`src/rtl/cpu_pkg.sv`:
```
// Shared CPU constants: opcode encodings and fetch FSM states used by the
// fetch stage and the control unit.
package cpu_pkg;

  localparam int OPC_W = 3;

  localparam logic [OPC_W-1:0] OPC_LOAD  = 3'b000;
  localparam logic [OPC_W-1:0] OPC_STORE = 3'b100;
  localparam logic [OPC_W-1:0] OPC_HALT  = 3'b111;

  typedef enum logic [0:0] {
    FETCH_RUN  = 1'b0,
    FETCH_HALT = 1'b1
  } fetchState_e;

  function automatic logic isHalt(input logic [OPC_W-1:0] opc);
    return (opc == OPC_HALT);
  endfunction

endpackage

```
`src/rtl/fetch_fifo.sv`:
```
// Two-entry synchronous FIFO between the instruction ROM and decode.
// Flush has priority over push; the head entry is read straight from storage.
module fetch_fifo #(
  parameter int DATA_W = 24
) (
  input  logic              clk,
  input  logic              rst,
  input  logic              push,
  input  logic [DATA_W-1:0] pushData,
  input  logic              pop,
  input  logic              flush,
  output logic [1:0]        count,
  output logic [DATA_W-1:0] headData
);

  logic [DATA_W-1:0] mem_r [2];
  logic              rdPtr_r;
  logic              wrPtr_r;
  logic [1:0]        count_r;
  logic              doPush_s;
  logic              doPop_s;

  // Qualify push/pop: a push into a full FIFO is only taken alongside a pop
  always_comb begin
    doPop_s  = pop && (count_r != 2'd0);
    doPush_s = push && !flush && ((count_r != 2'd2) || doPop_s);
  end

  // Entry storage; contents are don't-care once the pointers are cleared
  always_ff @(posedge clk) begin
    if (doPush_s) begin
      mem_r[wrPtr_r] <= pushData;
    end
  end

  // Pointers and occupancy
  always_ff @(posedge clk) begin
    if (rst || flush) begin
      rdPtr_r <= 1'b0;
      wrPtr_r <= 1'b0;
      count_r <= 2'd0;
    end else begin
      if (doPush_s) begin
        wrPtr_r <= ~wrPtr_r;
      end
      if (doPop_s) begin
        rdPtr_r <= ~rdPtr_r;
      end
      case ({doPush_s, doPop_s})
        2'b10:   count_r <= count_r + 2'd1;
        2'b01:   count_r <= count_r - 2'd1;
        default: count_r <= count_r;
      endcase
    end
  end

  assign count    = count_r;
  assign headData = mem_r[rdPtr_r];

endmodule

```
`src/rtl/instr_fetch.sv`:
```
// Instruction fetch stage: owns the PC, drives a synchronous ROM, and hands
// tagged words to decode through a 2-entry FIFO with redirect and HALT support.
module instr_fetch
  import cpu_pkg::*;
#(
  parameter int                ADDR_W   = 8,
  parameter int                INSTR_W  = 16,
  parameter logic [ADDR_W-1:0] RESET_PC = {ADDR_W{1'b0}}
) (
  input  logic               clk,
  input  logic               rst,
  output logic [ADDR_W-1:0]  imem_addr,
  input  logic [INSTR_W-1:0] imem_rdata,
  output logic               out_valid,
  input  logic               out_ready,
  output logic [INSTR_W-1:0] out_instr,
  output logic [OPC_W-1:0]   out_opcode,
  output logic [ADDR_W-1:0]  out_pc,
  input  logic               redirect_valid,
  input  logic [ADDR_W-1:0]  redirect_pc,
  output logic               halted
);

  localparam int                ENTRY_W = ADDR_W + INSTR_W;
  localparam logic [ADDR_W-1:0] PC_ONE  = {{(ADDR_W-1){1'b0}}, 1'b1};

  logic [ADDR_W-1:0]  pc_r;
  logic [ADDR_W-1:0]  pcNext_s;
  logic [ADDR_W-1:0]  reqPc_r;
  logic               inflight_r;
  logic               inflightNext_s;
  fetchState_e        state_r;
  fetchState_e        stateNext_s;
  logic [1:0]         count_s;
  logic [2:0]         credit_s;
  logic               pop_s;
  logic               push_s;
  logic               flush_s;
  logic               issue_s;
  logic               capHalt_s;
  logic [ENTRY_W-1:0] head_s;

  assign imem_addr = pc_r;
  assign out_valid = (count_s != 2'd0);
  assign pop_s     = out_valid && out_ready;
  // Slots already spoken for: buffered words plus the outstanding response
  assign credit_s  = {1'b0, count_s} + {2'b00, inflight_r} - {2'b00, pop_s};
  assign capHalt_s = inflight_r && isHalt(imem_rdata[INSTR_W-1 -: OPC_W]);

  // Next-state, issue and capture decisions; redirect overrides everything
  always_comb begin
    pcNext_s       = pc_r;
    inflightNext_s = 1'b0;
    stateNext_s    = state_r;
    flush_s        = 1'b0;
    push_s         = 1'b0;
    issue_s        = 1'b0;
    if (redirect_valid) begin
      flush_s     = 1'b1;
      pcNext_s    = redirect_pc;
      stateNext_s = FETCH_RUN;
    end else begin
      push_s = inflight_r;
      case (state_r)
        FETCH_RUN: begin
          // A HALT word arriving now stops the next request immediately
          if (capHalt_s) begin
            stateNext_s = FETCH_HALT;
          end else begin
            issue_s = (credit_s < 3'd2);
          end
        end
        FETCH_HALT: stateNext_s = FETCH_HALT;
        default:    stateNext_s = FETCH_RUN;
      endcase
      if (issue_s) begin
        pcNext_s       = pc_r + PC_ONE;
        inflightNext_s = 1'b1;
      end else begin
        pcNext_s       = pc_r;
        inflightNext_s = 1'b0;
      end
    end
  end

  // PC, request tag, in-flight flag and FSM state
  always_ff @(posedge clk) begin
    if (rst) begin
      pc_r       <= RESET_PC;
      reqPc_r    <= RESET_PC;
      inflight_r <= 1'b0;
      state_r    <= FETCH_RUN;
    end else begin
      pc_r       <= pcNext_s;
      inflight_r <= inflightNext_s;
      state_r    <= stateNext_s;
      if (issue_s) begin
        reqPc_r <= pc_r;
      end
    end
  end

  fetch_fifo #(
    .DATA_W (ENTRY_W)
  ) uFifo (
    .clk      (clk),
    .rst      (rst),
    .push     (push_s),
    .pushData ({reqPc_r, imem_rdata}),
    .pop      (pop_s),
    .flush    (flush_s),
    .count    (count_s),
    .headData (head_s)
  );

  assign out_pc     = head_s[ENTRY_W-1 -: ADDR_W];
  assign out_instr  = head_s[INSTR_W-1:0];
  assign out_opcode = head_s[INSTR_W-1 -: OPC_W];
  assign halted     = (state_r == FETCH_HALT) && (count_s == 2'd0);

endmodule
```
`config.mk`:
```
export PLATFORM = asap7
export DESIGN_NAME = instr_fetch
export DESIGN_NICKNAME = d
export VERILOG_FILES = /design/src/rtl/cpu_pkg.sv /design/src/rtl/fetch_fifo.sv /design/src/rtl/instr_fetch.sv
export SDC_FILE = /design/constraint.sdc
export NUM_CORES = 1
export LEC_CHECK = 0
export ABC_AREA = 1
export BUFFER_PORTS_ARGS = -buffer_cell BUFx2_ASAP7_75t_R
export CAP_MARGIN = 10
export CORE_UTILIZATION = 60
export CORNER = BC
export DETAILED_ROUTE_END_ITERATION = 6
export PLACE_DENSITY = 0.85
export SYNTH_ARGS = -nofsm -noshare
export SYNTH_HDL_FRONTEND = slang
export SYNTH_SLANG_ARGS = --single-unit
```
`constraint.sdc`:
```
# times in ps, capacitances in fF
create_clock -name clk -period 282 [get_ports clk]
set_input_delay 28.2 -clock clk [delete_from_list [all_inputs] [get_ports clk]]
set_output_delay 28.2 -clock clk [all_outputs]
set_load 0.5 [all_outputs]
```
==> metrics.md, run 1 <==
| Metric | Value |
|---|---|
| Status | `finished, final reports clean` |
| Worst vdd ir | `5.085 mV` |
| Final instance area | `57.74 um2` |
| DIE HEIGHT | `11.09 um` |
| Final setup viols | `0` |
| Share of layout cells above drive strength 1 | `28.87%` |
| GRT overflow | `0` |
| Core area | `80.35 um2` |
| DR vias | `3186` |
| Startpoint types | `flop` |
| Worst-path maximum fanout | `48` |
| CTS tree | `done` |
| Fmax | `4407 MHz` |
| Pleak | `34.01 nW` |
| Placed Cells | `511` |
| TritonCTS Sinks | `71` |
| Finished Layout Cells | `544` |
| Critical path arrival | `199 ps` |
| Worst slew pin tran | `118.7 ps` |
| DP Area | `54.25 um2` |
| Worst path cell trace | `BUFx3 -> NOR2x1 -> AO21x1 -> BUFx2` |
| Detail Route Antenna Nets | `0` |
| Pwr Total | `1.051 mW` |
| Clock buffer depth | `2` |
| RSZ-0062 raised after global routing | `no` |
| Post-synthesis cell area | `49.57 um2` |
| Max_cap viols | `0` |
| Hold-fix buffer count after cts | `17` |
| First-pass GRT wire length | `1289 um` |
| Yosys cell types | `24` |
| Pre-CTS setup slack | `63.25 ps` |
| Mean area per synthesized cell | `0.1239 um2` |
| Synth top area share | `41.76%` |
| CTS Buf Count | `9` |
| Pwr per Cell Area | `18210 mW/mm2` |
| H-tree depth | `3` |
| Worst endpoint required time | `254 ps` |
| Port bufs | `64` |
| CP max stage cell | `BUFx3` |
| DR pass1 iterations | `2` |
| Fin. max-slew vios | `0` |
| Hold Path Class | `in2reg` |
| Yosys Warn Count | `1` |
| Clock latency at the later pin of the worst-skew pair | `46 ps` |
| Post-CTS Setup Repair Bufs | `0` |
| Fin. Hold Viols | `0` |
| DR iter-0 viols | `80` |
| Fin nets | `501` |
| Synth Register Bits | `71` |
| Post-CTS Resized | `0` |
| Critical path class | `reg2out` |
| CP endpoint kind | `output port` |
| DR WL/cell | `1.369 um` |
| Root Buffer | `BUFx2` |
| Area grow syn2layout | `16.47%` |
| Net count after synthesis | `428` |
| Final Cycle Share | `80.47%` |
| Clock Skews | `3.807 ps` |
| Final Core Density | `71.86%` |
| Die Area | `123.0 um2` |
| Die width | `11.09 um` |
| CTS clk-pin slew, worst paths | `27 ps` |
| Slew headroom | `62.89%` |
| Number of global-route vias before repair | `3098` |
| Register area share after synthesis | `41.76%` |
| Vias per cell | `5.857` |
| Fin Hold WS | `3.322 ps` |
| Cells after synthesis | `400` |
| Placement row count | `33` |
| Max stage delay on crit path | `49 ps` |
| Drt total wl | `745 um` |
| Dominant cells by area after synthesis | `DFFHQNx1 (42%), NOR2x1 (16%), AO21x1 (14%)` |
| Remaining DRCs | `0` |
| Number of I/O pins | `65` |
| Dpl hpwl | `551 um` |
| Largest net degree at the start of global routing | `50` |
| Routability cong. | `0.5165` |
| Starting Density | `61.70%` |
| Setup ws final | `55.06 ps` |
| Sum Neg Setup Slack | `0 ps` |
| Tmin final | `226.9 ps` |
| All-Layer GR Usage | `7.885%` |
| Yosys top cell by area | `DFFHQNx1` |
| # diodes | `0` |
placed cells by master, fill, tap and decap left out, drive strengths merged:
| cell type | netlist | final |
|---|---|---|
| BUF | 23 | 100 |
| NOR2 | 94 | 94 |
| AO21 | 77 | 77 |
| DFFHQN | 71 | 71 |
| INV | 51 | 52 |
| NAND2 | 25 | 25 |
| OAI21 | 16 | 16 |
| AND2 | 16 | 16 |
| AOI21 | 11 | 11 |
| XOR2 | 6 | 6 |
| OA21 | 4 | 4 |
| NAND3 | 2 | 2 |
| AND3 | 1 | 1 |
| OR4 | 1 | 1 |
| AND4 | 1 | 1 |
| OA211 | 1 | 1 |
path summary, 6_finish.rpt:
kind / cells past startpoint / startpoint / end / slack (ps)
max: 4 / flop / out_instr[0] / 55
min: 4 / redirect_pc[6] / imem_addr[6] / 3
max reg2reg: 7 / uFifo.count[1] / uFifo.mem_r[0][16] / 81
min reg2reg: 2 / reqPc_r[3] / uFifo.mem_r[0][19] / 45
critical path, delay by kind of cell (launching register included):
kind	cells	cell delay [ps]
and+or+nand+nor	1	16
AOI/OAI and AO/OA	1	18
buffers and inverters	2	62
DFF	1	39
synth_stat cells (all sizes together):
library cell   n
NOR2          94
OA211          1
NAND3          2
AND4           1
BUF           23
XOR2           6
OA21           4
AND2          16
AOI21         11
AND3           1
NAND2         25
DFFHQN        71
AO21          77
OAI21         16
INV           51
OR4            1
logic make-up (layout without fill, tap and decap cells):
family,count (synthesis),count (layout),share of synthesized area (%)
flip-flops,71,71,41.76
buffers and inverters,74,152,9.529
AO/OA/AOI/OAI,109,109,21.00
XOR/XNOR,6,6,1.941
AND/OR/NAND/NOR,140,140,25.76
sequential cells by signal, summed over array words and instances (netlist names), named ones only:
register / flops
uFifo.mem_r: 48
inflight_r: 1
uFifo.wrPtr_r: 1
reqPc_r: 8
imem_addr: 8
uFifo.count: 2
state_r: 1
uFifo.rdPtr_r: 1
where the power goes:
group / leakage, nW / internal, mW / switching (mW) / total, mW
Combinational: 21.3 / 0.127 / 0.0877 / 0.214
Sequential: 10.7 / 0.461 / 0.0422 / 0.503
Clock: 1.93 / 0.196 / 0.137 / 0.334
cell type report:
cell class                 count  area, um2
sequential                    71      20.70
clock inverter                 1     0.1021
clock buffer                  15      2.143
fill                         454      22.61
multi-input combinational    255      24.14
timing repair buffer          85      6.371
tap                           66      1.925
inverter                      51      2.347
per-layer routing:
layer	global-route usage (%)	wire length, um	vias up
M7	0	0	-
M6	0	0	0
M5	2.696	23	0
M4	2.792	66	39
M3	15.73	348	148
M2	17.22	306	1607
M1	-	-	1392
Power figures use the tool's default switching activity.
==> run 2, diff against run 1 <==
CORE_UTILIZATION = 57   (was 60)
PLACE_DENSITY = 0.82   (was 0.85)
clock period = 240 ps   (was 282 ps; I/O delays follow)
==> metrics.md, run 2 (synthesis results as in run 1) <==
| Metric | Value |
|---|---|
| Net Sw Frac | `26.43%` |
| DR vias | `3238` |
| H-tree depth | `3` |
| DR iter-0 viols | `72` |
| Combinational group share of total power | `22.2%` |
| Pleak | `34.60 nW` |
| Filler cells | `464` |
| Tmin final | `219.8 ps` |
| Biggest register | `uFifo.mem_r` |
| Root Buffer | `BUFx2` |
| Reg power frac | `51.0%` |
| Share of layout cells above drive strength 1 | `31.03%` |
| Max stage delay on crit path | `45 ps` |
| RSZ-0062 raised after global routing | `no` |
| Final Cycle Share | `91.60%` |
| Detail Route Antenna Nets | `0` |
| Hold path cells | `3` |
| Pwr per Cell Area | `19740 mW/mm2` |
| # diodes | `0` |
| Worst R2R Start | `uFifo.count[0]` |
| Hold Startpoint | `imem_rdata[2]` |
| Die width | `11.33 um` |
| Clock buffer depth | `2` |
| Reg2Reg Depth | `7` |
| Flop2flop setup slack | `42 ps` |
| Most frequent cells in the layout | `BUFx2 (103), NOR2x1 (89), AO21x1 (77)` |
| Starting Density | `58.14%` |
| Max_cap viols | `0` |
| Max reg flops | `48` |
| CTS clk-pin slew, worst paths | `25 ps` |
| Worst slew pin tran | `120.6 ps` |
| Fmax | `4549 MHz` |
| Clock Skews | `3.768 ps` |
| Number of I/O pins | `65` |
| First-pass GRT wire length | `1266 um` |
| P_int | `851.4 uW` |
| All-Layer GR Usage | `7.618%` |
| Largest net degree at the start of global routing | `49` |
| CP endpoint kind | `output port` |
| DR pass1 iterations | `3` |
| Critical path class | `reg2out` |
| Sum Neg Setup Slack | `0 ps` |
| Startpoint types | `flop` |
| TritonCTS Sinks | `71` |
| Fin. max-slew vios | `0` |
| Area grow syn2layout | `18.26%` |
| Slew headroom | `62.31%` |
| Worst-path maximum fanout | `48` |
| Vias per cell | `5.772` |
| Worst path cell trace | `BUFx3 -> NOR2x1 -> AO21x1 -> BUFx2` |
| Critical path arrival | `196 ps` |
| Worst vdd ir | `5.324 mV` |
| Routability cong. | `0.5008` |
| Drt total wl | `745 um` |
| GRT overflow | `0` |
| Post-CTS Setup Repair Bufs | `0` |
| Clock latency at the later pin of the worst-skew pair | `45 ps` |
| Status | `finished, final reports clean` |
| DIE HEIGHT | `11.33 um` |
| Die Area | `128.3 um2` |
| Core area | `85.26 um2` |
| Most common cell after layout, fill and taps aside | `BUFx2` |
| Fin nets | `516` |
| Clock power share | `26.8%` |
| CP max stage cell | `BUFx3` |
| Dpl hpwl | `547.2 um` |
| Number of global-route vias before repair | `3192` |
| CTS tree | `done` |
| Final setup viols | `0` |
| CTS Buf Count | `9` |
| DR WL/cell | `1.328 um` |
| Fin. Hold Viols | `0` |
| Hold EP | `uFifo.mem_r[1][2]` |
| Worst endpoint required time | `216 ps` |
| Worst R2R End | `imem_addr[6]` |
| Port bufs | `64` |
| Hold Path Class | `in2reg` |
| Final Core Density | `68.76%` |
| Remaining DRCs | `0` |
| Switching power | `305.9 uW` |
| Placement row count | `34` |
-- run 2: cell types whose count changed in the layout (fill, tap and decap cells not counted) --
cell	before	now
BUFx2	90	103
BUFx6f	2	6
BUFx12	4	3
INVx3	1	2
BUFx24	1	0
INVx5	2	1
-- run 2: power by group through the flow --
stage	clock network [mW]	logic (mW)	registers, mW
global route	0.328	0.271	0.595
floorplan	0	0.190	0.604
global placement	0	0.245	0.608
CTS	0.314	0.256	0.591
detailed placement	0	0.248	0.608
finish	0.310	0.256	0.590
-- run 2: cell type report --
class                      instances  area, um2  share of cell area, %
clock inverter                     1    0.07290                 0.1243
clock buffer                      15      1.618                  2.761
inverter                          51      2.347                  4.004
multi-input combinational        255      24.14                  41.18
timing repair buffer             100      7.757                  13.23
sequential                        71      20.70                  35.31
tap                               68      1.983                  3.382
-- run 2: what timing repair did --
item | 4_1_cts | 5_1_grt
endpoints found under the hold margin | 40 | 15
hold buffers | 19 | 9
resized for setup | 0 | 0
-- run 2: routing by layer --
metal  share of wire, %  routed length [um]  GRT usage [%]
M7                    0                   0              0
M5                  4.3                  32          3.531
M4                  7.1                  53          2.730
M6                    0                   0              0
M2                   39                 290          15.39
M3                   49                 368          15.63
-- run 2: worst max path at each step --
stage / cells after the start / slack [ps] / endpoint
floorplan: 8 / 67 / imem_addr[0]
global placement: 6 / 47 / reqPc_r[6]
detailed placement: 6 / 43 / reqPc_r[6]
CTS: 4 / 23 / out_pc[6]
global route: 4 / 11 / out_pc[6]
finish: 4 / 20 / out_instr[0]
-- run 2: worst max-delay path, delay by kind of cell, from the launching register on --
family                 cells  cell delay, ps
and+or+nand+nor            1              16
buffers and inverters      2              58
DFF                        1              39
AOI/OAI and AO/OA          1              18
-- run 2: per-stage QoR --
stage               hold slack (ps)  cells  instance area (um2)  power (mW)  setup WS [ps]
finish                        2.966    561                58.63       1.157          20.16
detailed placement            40.88    517                54.89      0.8561          43.09
CTS                          0.1480    552                57.97       1.161          22.87
global placement              40.64    517                54.89      0.8526          47.05
floorplan                     27.58    400                49.57      0.7947          66.68
global route                0.09155    561                58.63       1.194          11.20
==> run 3, diff against run 2 <==
ABC_AREA = not set   (was 1)
PLACE_DENSITY = 0.81   (was 0.82)
SYNTH_HIERARCHICAL = 1   (was not set)
SYNTH_MINIMUM_KEEP_SIZE = 0   (was not set)
==> metrics.md, run 3 <==
| Metric | Value |
|---|---|
| Synth top area share | `39.12%` |
| Die width | `11.64 um` |
| CP top delay family | `simple AND/OR/NAND/NOR gates` |
| CP endpoint kind | `flop` |
| CTS Buf Count | `9` |
| RSZ-0062 raised after global routing | `no` |
| Mean area per synthesized cell | `0.1217 um2` |
| Port bufs | `64` |
| Fin. Hold Viols | `0` |
| Status | `finished, final reports clean` |
| Post-synthesis cell area | `52.93 um2` |
| Fmax | `4249 MHz` |
| Vias per cell | `6.818` |
| H-tree depth | `3` |
| Synth top cells by count | `INVx1 (79), DFFHQNx1 (71), OA21x2 (51), NAND2x1 (35), OR4x1 (31)` |
| Cells after synthesis | `435` |
| Remaining DRCs | `0` |
| CTS tree | `done` |
| Pwr per Cell Area | `19140 mW/mm2` |
| Buf+Inv Stages, Crit Path | `2` |
| Slew headroom | `69.48%` |
| Worst path cell trace | `INVx2 -> OR2x2 -> AND2x2 -> INVx1 -> AO31x2 -> OR3x2 -> AO21x2` |
| Worst vdd ir | `6.711 mV` |
| DR vias | `3941` |
| Dominant cells by area after synthesis | `DFFHQNx1 (39%), OA21x2 (9.8%), INVx1 (6.5%)` |
| Final instance area | `60.80 um2` |
| Ys flop type | `DFFHQNx1` |
| Yosys cell types | `34` |
| First-pass GRT wire length | `1654 um` |
| Clock latency at the later pin of the worst-skew pair | `48 ps` |
| DIE HEIGHT | `11.64 um` |
| Final setup viols | `0` |
| Starting Density | `58.60%` |
| Most common cell after layout, fill and taps aside | `BUFx2` |
| DR pass1 iterations | `4` |
| Largest net degree at the start of global routing | `49` |
| Pwr Total | `1.163 mW` |
| Startpoint types | `flop` |
| Yosys Warn Count | `33` |
| Core area | `90.32 um2` |
| Combinational group share of total power | `21.8%` |
| Routability cong. | `0.5300` |
| Net Sw Frac | `27.38%` |
| Final Core Density | `67.31%` |
| Fin. max-slew vios | `0` |
| Register area share after synthesis | `39.12%` |
| Clock Skews | `4.343 ps` |
| Sum Neg Setup Slack | `0 ps` |
| Die Area | `135.4 um2` |
| Most frequent cells in the layout | `BUFx2 (87), INVx1 (79), DFFHQNx1 (69)` |
| DR iter-0 viols | `61` |
| Final Cycle Share | `98.06%` |
| Root Buffer | `BUFx2` |
| Yosys top cell by area | `DFFHQNx1` |
| DP Area | `57.84 um2` |
| Critical path arrival | `282 ps` |
| Most frequent cell after synthesis | `INVx1` |
| Post-CTS Setup Repair Bufs | `0` |
| Worst-path maximum fanout | `24` |
| Max reg flops | `48` |
| Pre-CTS setup slack | `7.579 ps` |
| Finished Layout Cells | `578` |
| Detail Route Antenna Nets | `0` |
| Number of I/O pins | `65` |
| CTS clk-pin slew, worst paths | `30 ps` |
| Fin Hold WS | `1.311 ps` |
| Tmin final | `235.3 ps` |
| Number of global-route vias before repair | `3774` |
| TritonCTS Sinks | `71` |
| DR WL/cell | `1.734 um` |
| Worst slew pin tran | `97.68 ps` |
| CP max stage cell | `DFFHQNx2` |
| Setup ws final | `4.657 ps` |
| Drt total wl | `1002 um` |
| Max_cap viols | `0` |
| Synth Register Bits | `71` |
| Area grow syn2layout | `14.88%` |
| Biggest register | `uFifo/mem_r` |
| Fraction of registers with async set/reset | `0%` |
| Hold Path Class | `in2reg` |
| Clock power share | `29.9%` |
| Fin nets | `531` |
| All-Layer GR Usage | `9.203%` |
| # diodes | `0` |
| Clock buffer depth | `2` |
| Net count after synthesis | `463` |
| Switching power | `318.5 uW` |
| Reg power frac | `48.3%` |
| Share of layout cells above drive strength 1 | `41.93%` |
| P_int | `844.9 uW` |
| Placed Cells | `548` |
| Max stage delay on crit path | `56 ps` |
| Dpl hpwl | `682.5 um` |
| Placement row count | `35` |
| Critical path class | `reg2reg` |
| Worst endpoint required time | `286 ps` |
| Pleak | `37.83 nW` |
| GRT overflow | `0` |
[run 3: cell count changes in the layout (fill, tap and decap cells not counted), moves of 11 or more]
cell	delta
AO21x1	-61
OA21x2	+47
AO21x2	+19
AND4x1	+27
OR4x1	+30
BUFx2	-16
NOR2x1	-83
INVx1	+32
NAND2x1	+11
OAI21x1	-16
[run 3: worst min-delay path: cells and delay by family]
kind / cells / cell delay, ps
AOI/OAI and AO/OA: 2 / 28
buffers and inverters: 1 / 10
[run 3: worst paths after layout]
check | depth (start not counted) | endpoint | slack, ps | from
max | 7 | uFifo/mem_r[0][21] | 5 | uFifo/count[1]
min | 3 | imem_addr[4] | 1 | redirect_pc[4]
max reg2reg | 7 | uFifo/mem_r[0][21] | 5 | uFifo/count[1]
min reg2reg | 1 | uFifo/mem_r[0][4] | 38 | uFifo/mem_r[0][4]
[run 3: layout make-up]
| class | count | area (um2) |
|---|---|---|
| Fill cell | 458 | 29.52 |
| Multi-Input combinational cell | 247 | 25.53 |
| Sequential cell | 71 | 20.73 |
| Timing Repair Buffer | 91 | 6.882 |
| Inverter | 83 | 3.703 |
| Tap cell | 70 | 2.041 |
| Clock buffer | 13 | 1.560 |
| Clock inverter | 3 | 0.3499 |
[run 3: cell families after synthesis]
family / after synthesis / share of synthesized area [%]
AND/OR/NAND/NOR: 132 / 24.24
buffers and inverters: 117 / 12.64
AO/OA/AOI/OAI: 111 / 22.75
flip-flops: 71 / 39.12
XOR/XNOR: 4 / 1.240
[run 3: per-layer routing]
layer	wire length, um	track usage (%)
M7	0	0
M6	0	0
M5	52	3.704
M4	82	2.542
M3	478	18.08
M2	388	20.71
[run 3: power groups by stage]
stage | clock network [mW] | registers [mW] | logic (mW)
after global routing | 0.361 | 0.565 | 0.267
after detailed placement | 0 | 0.579 | 0.249
after floorplan | 0 | 0.575 | 0.189
after CTS | 0.349 | 0.562 | 0.254
after global placement | 0 | 0.579 | 0.246
final | 0.348 | 0.562 | 0.253
[run 3: repair_timing]
item | in CTS | in global routing
hold buffers | 13 | 1
resized for setup | 0 | 2
setup endpoints to repair | 0 | 2
endpoints found under the hold margin | 13 | 1
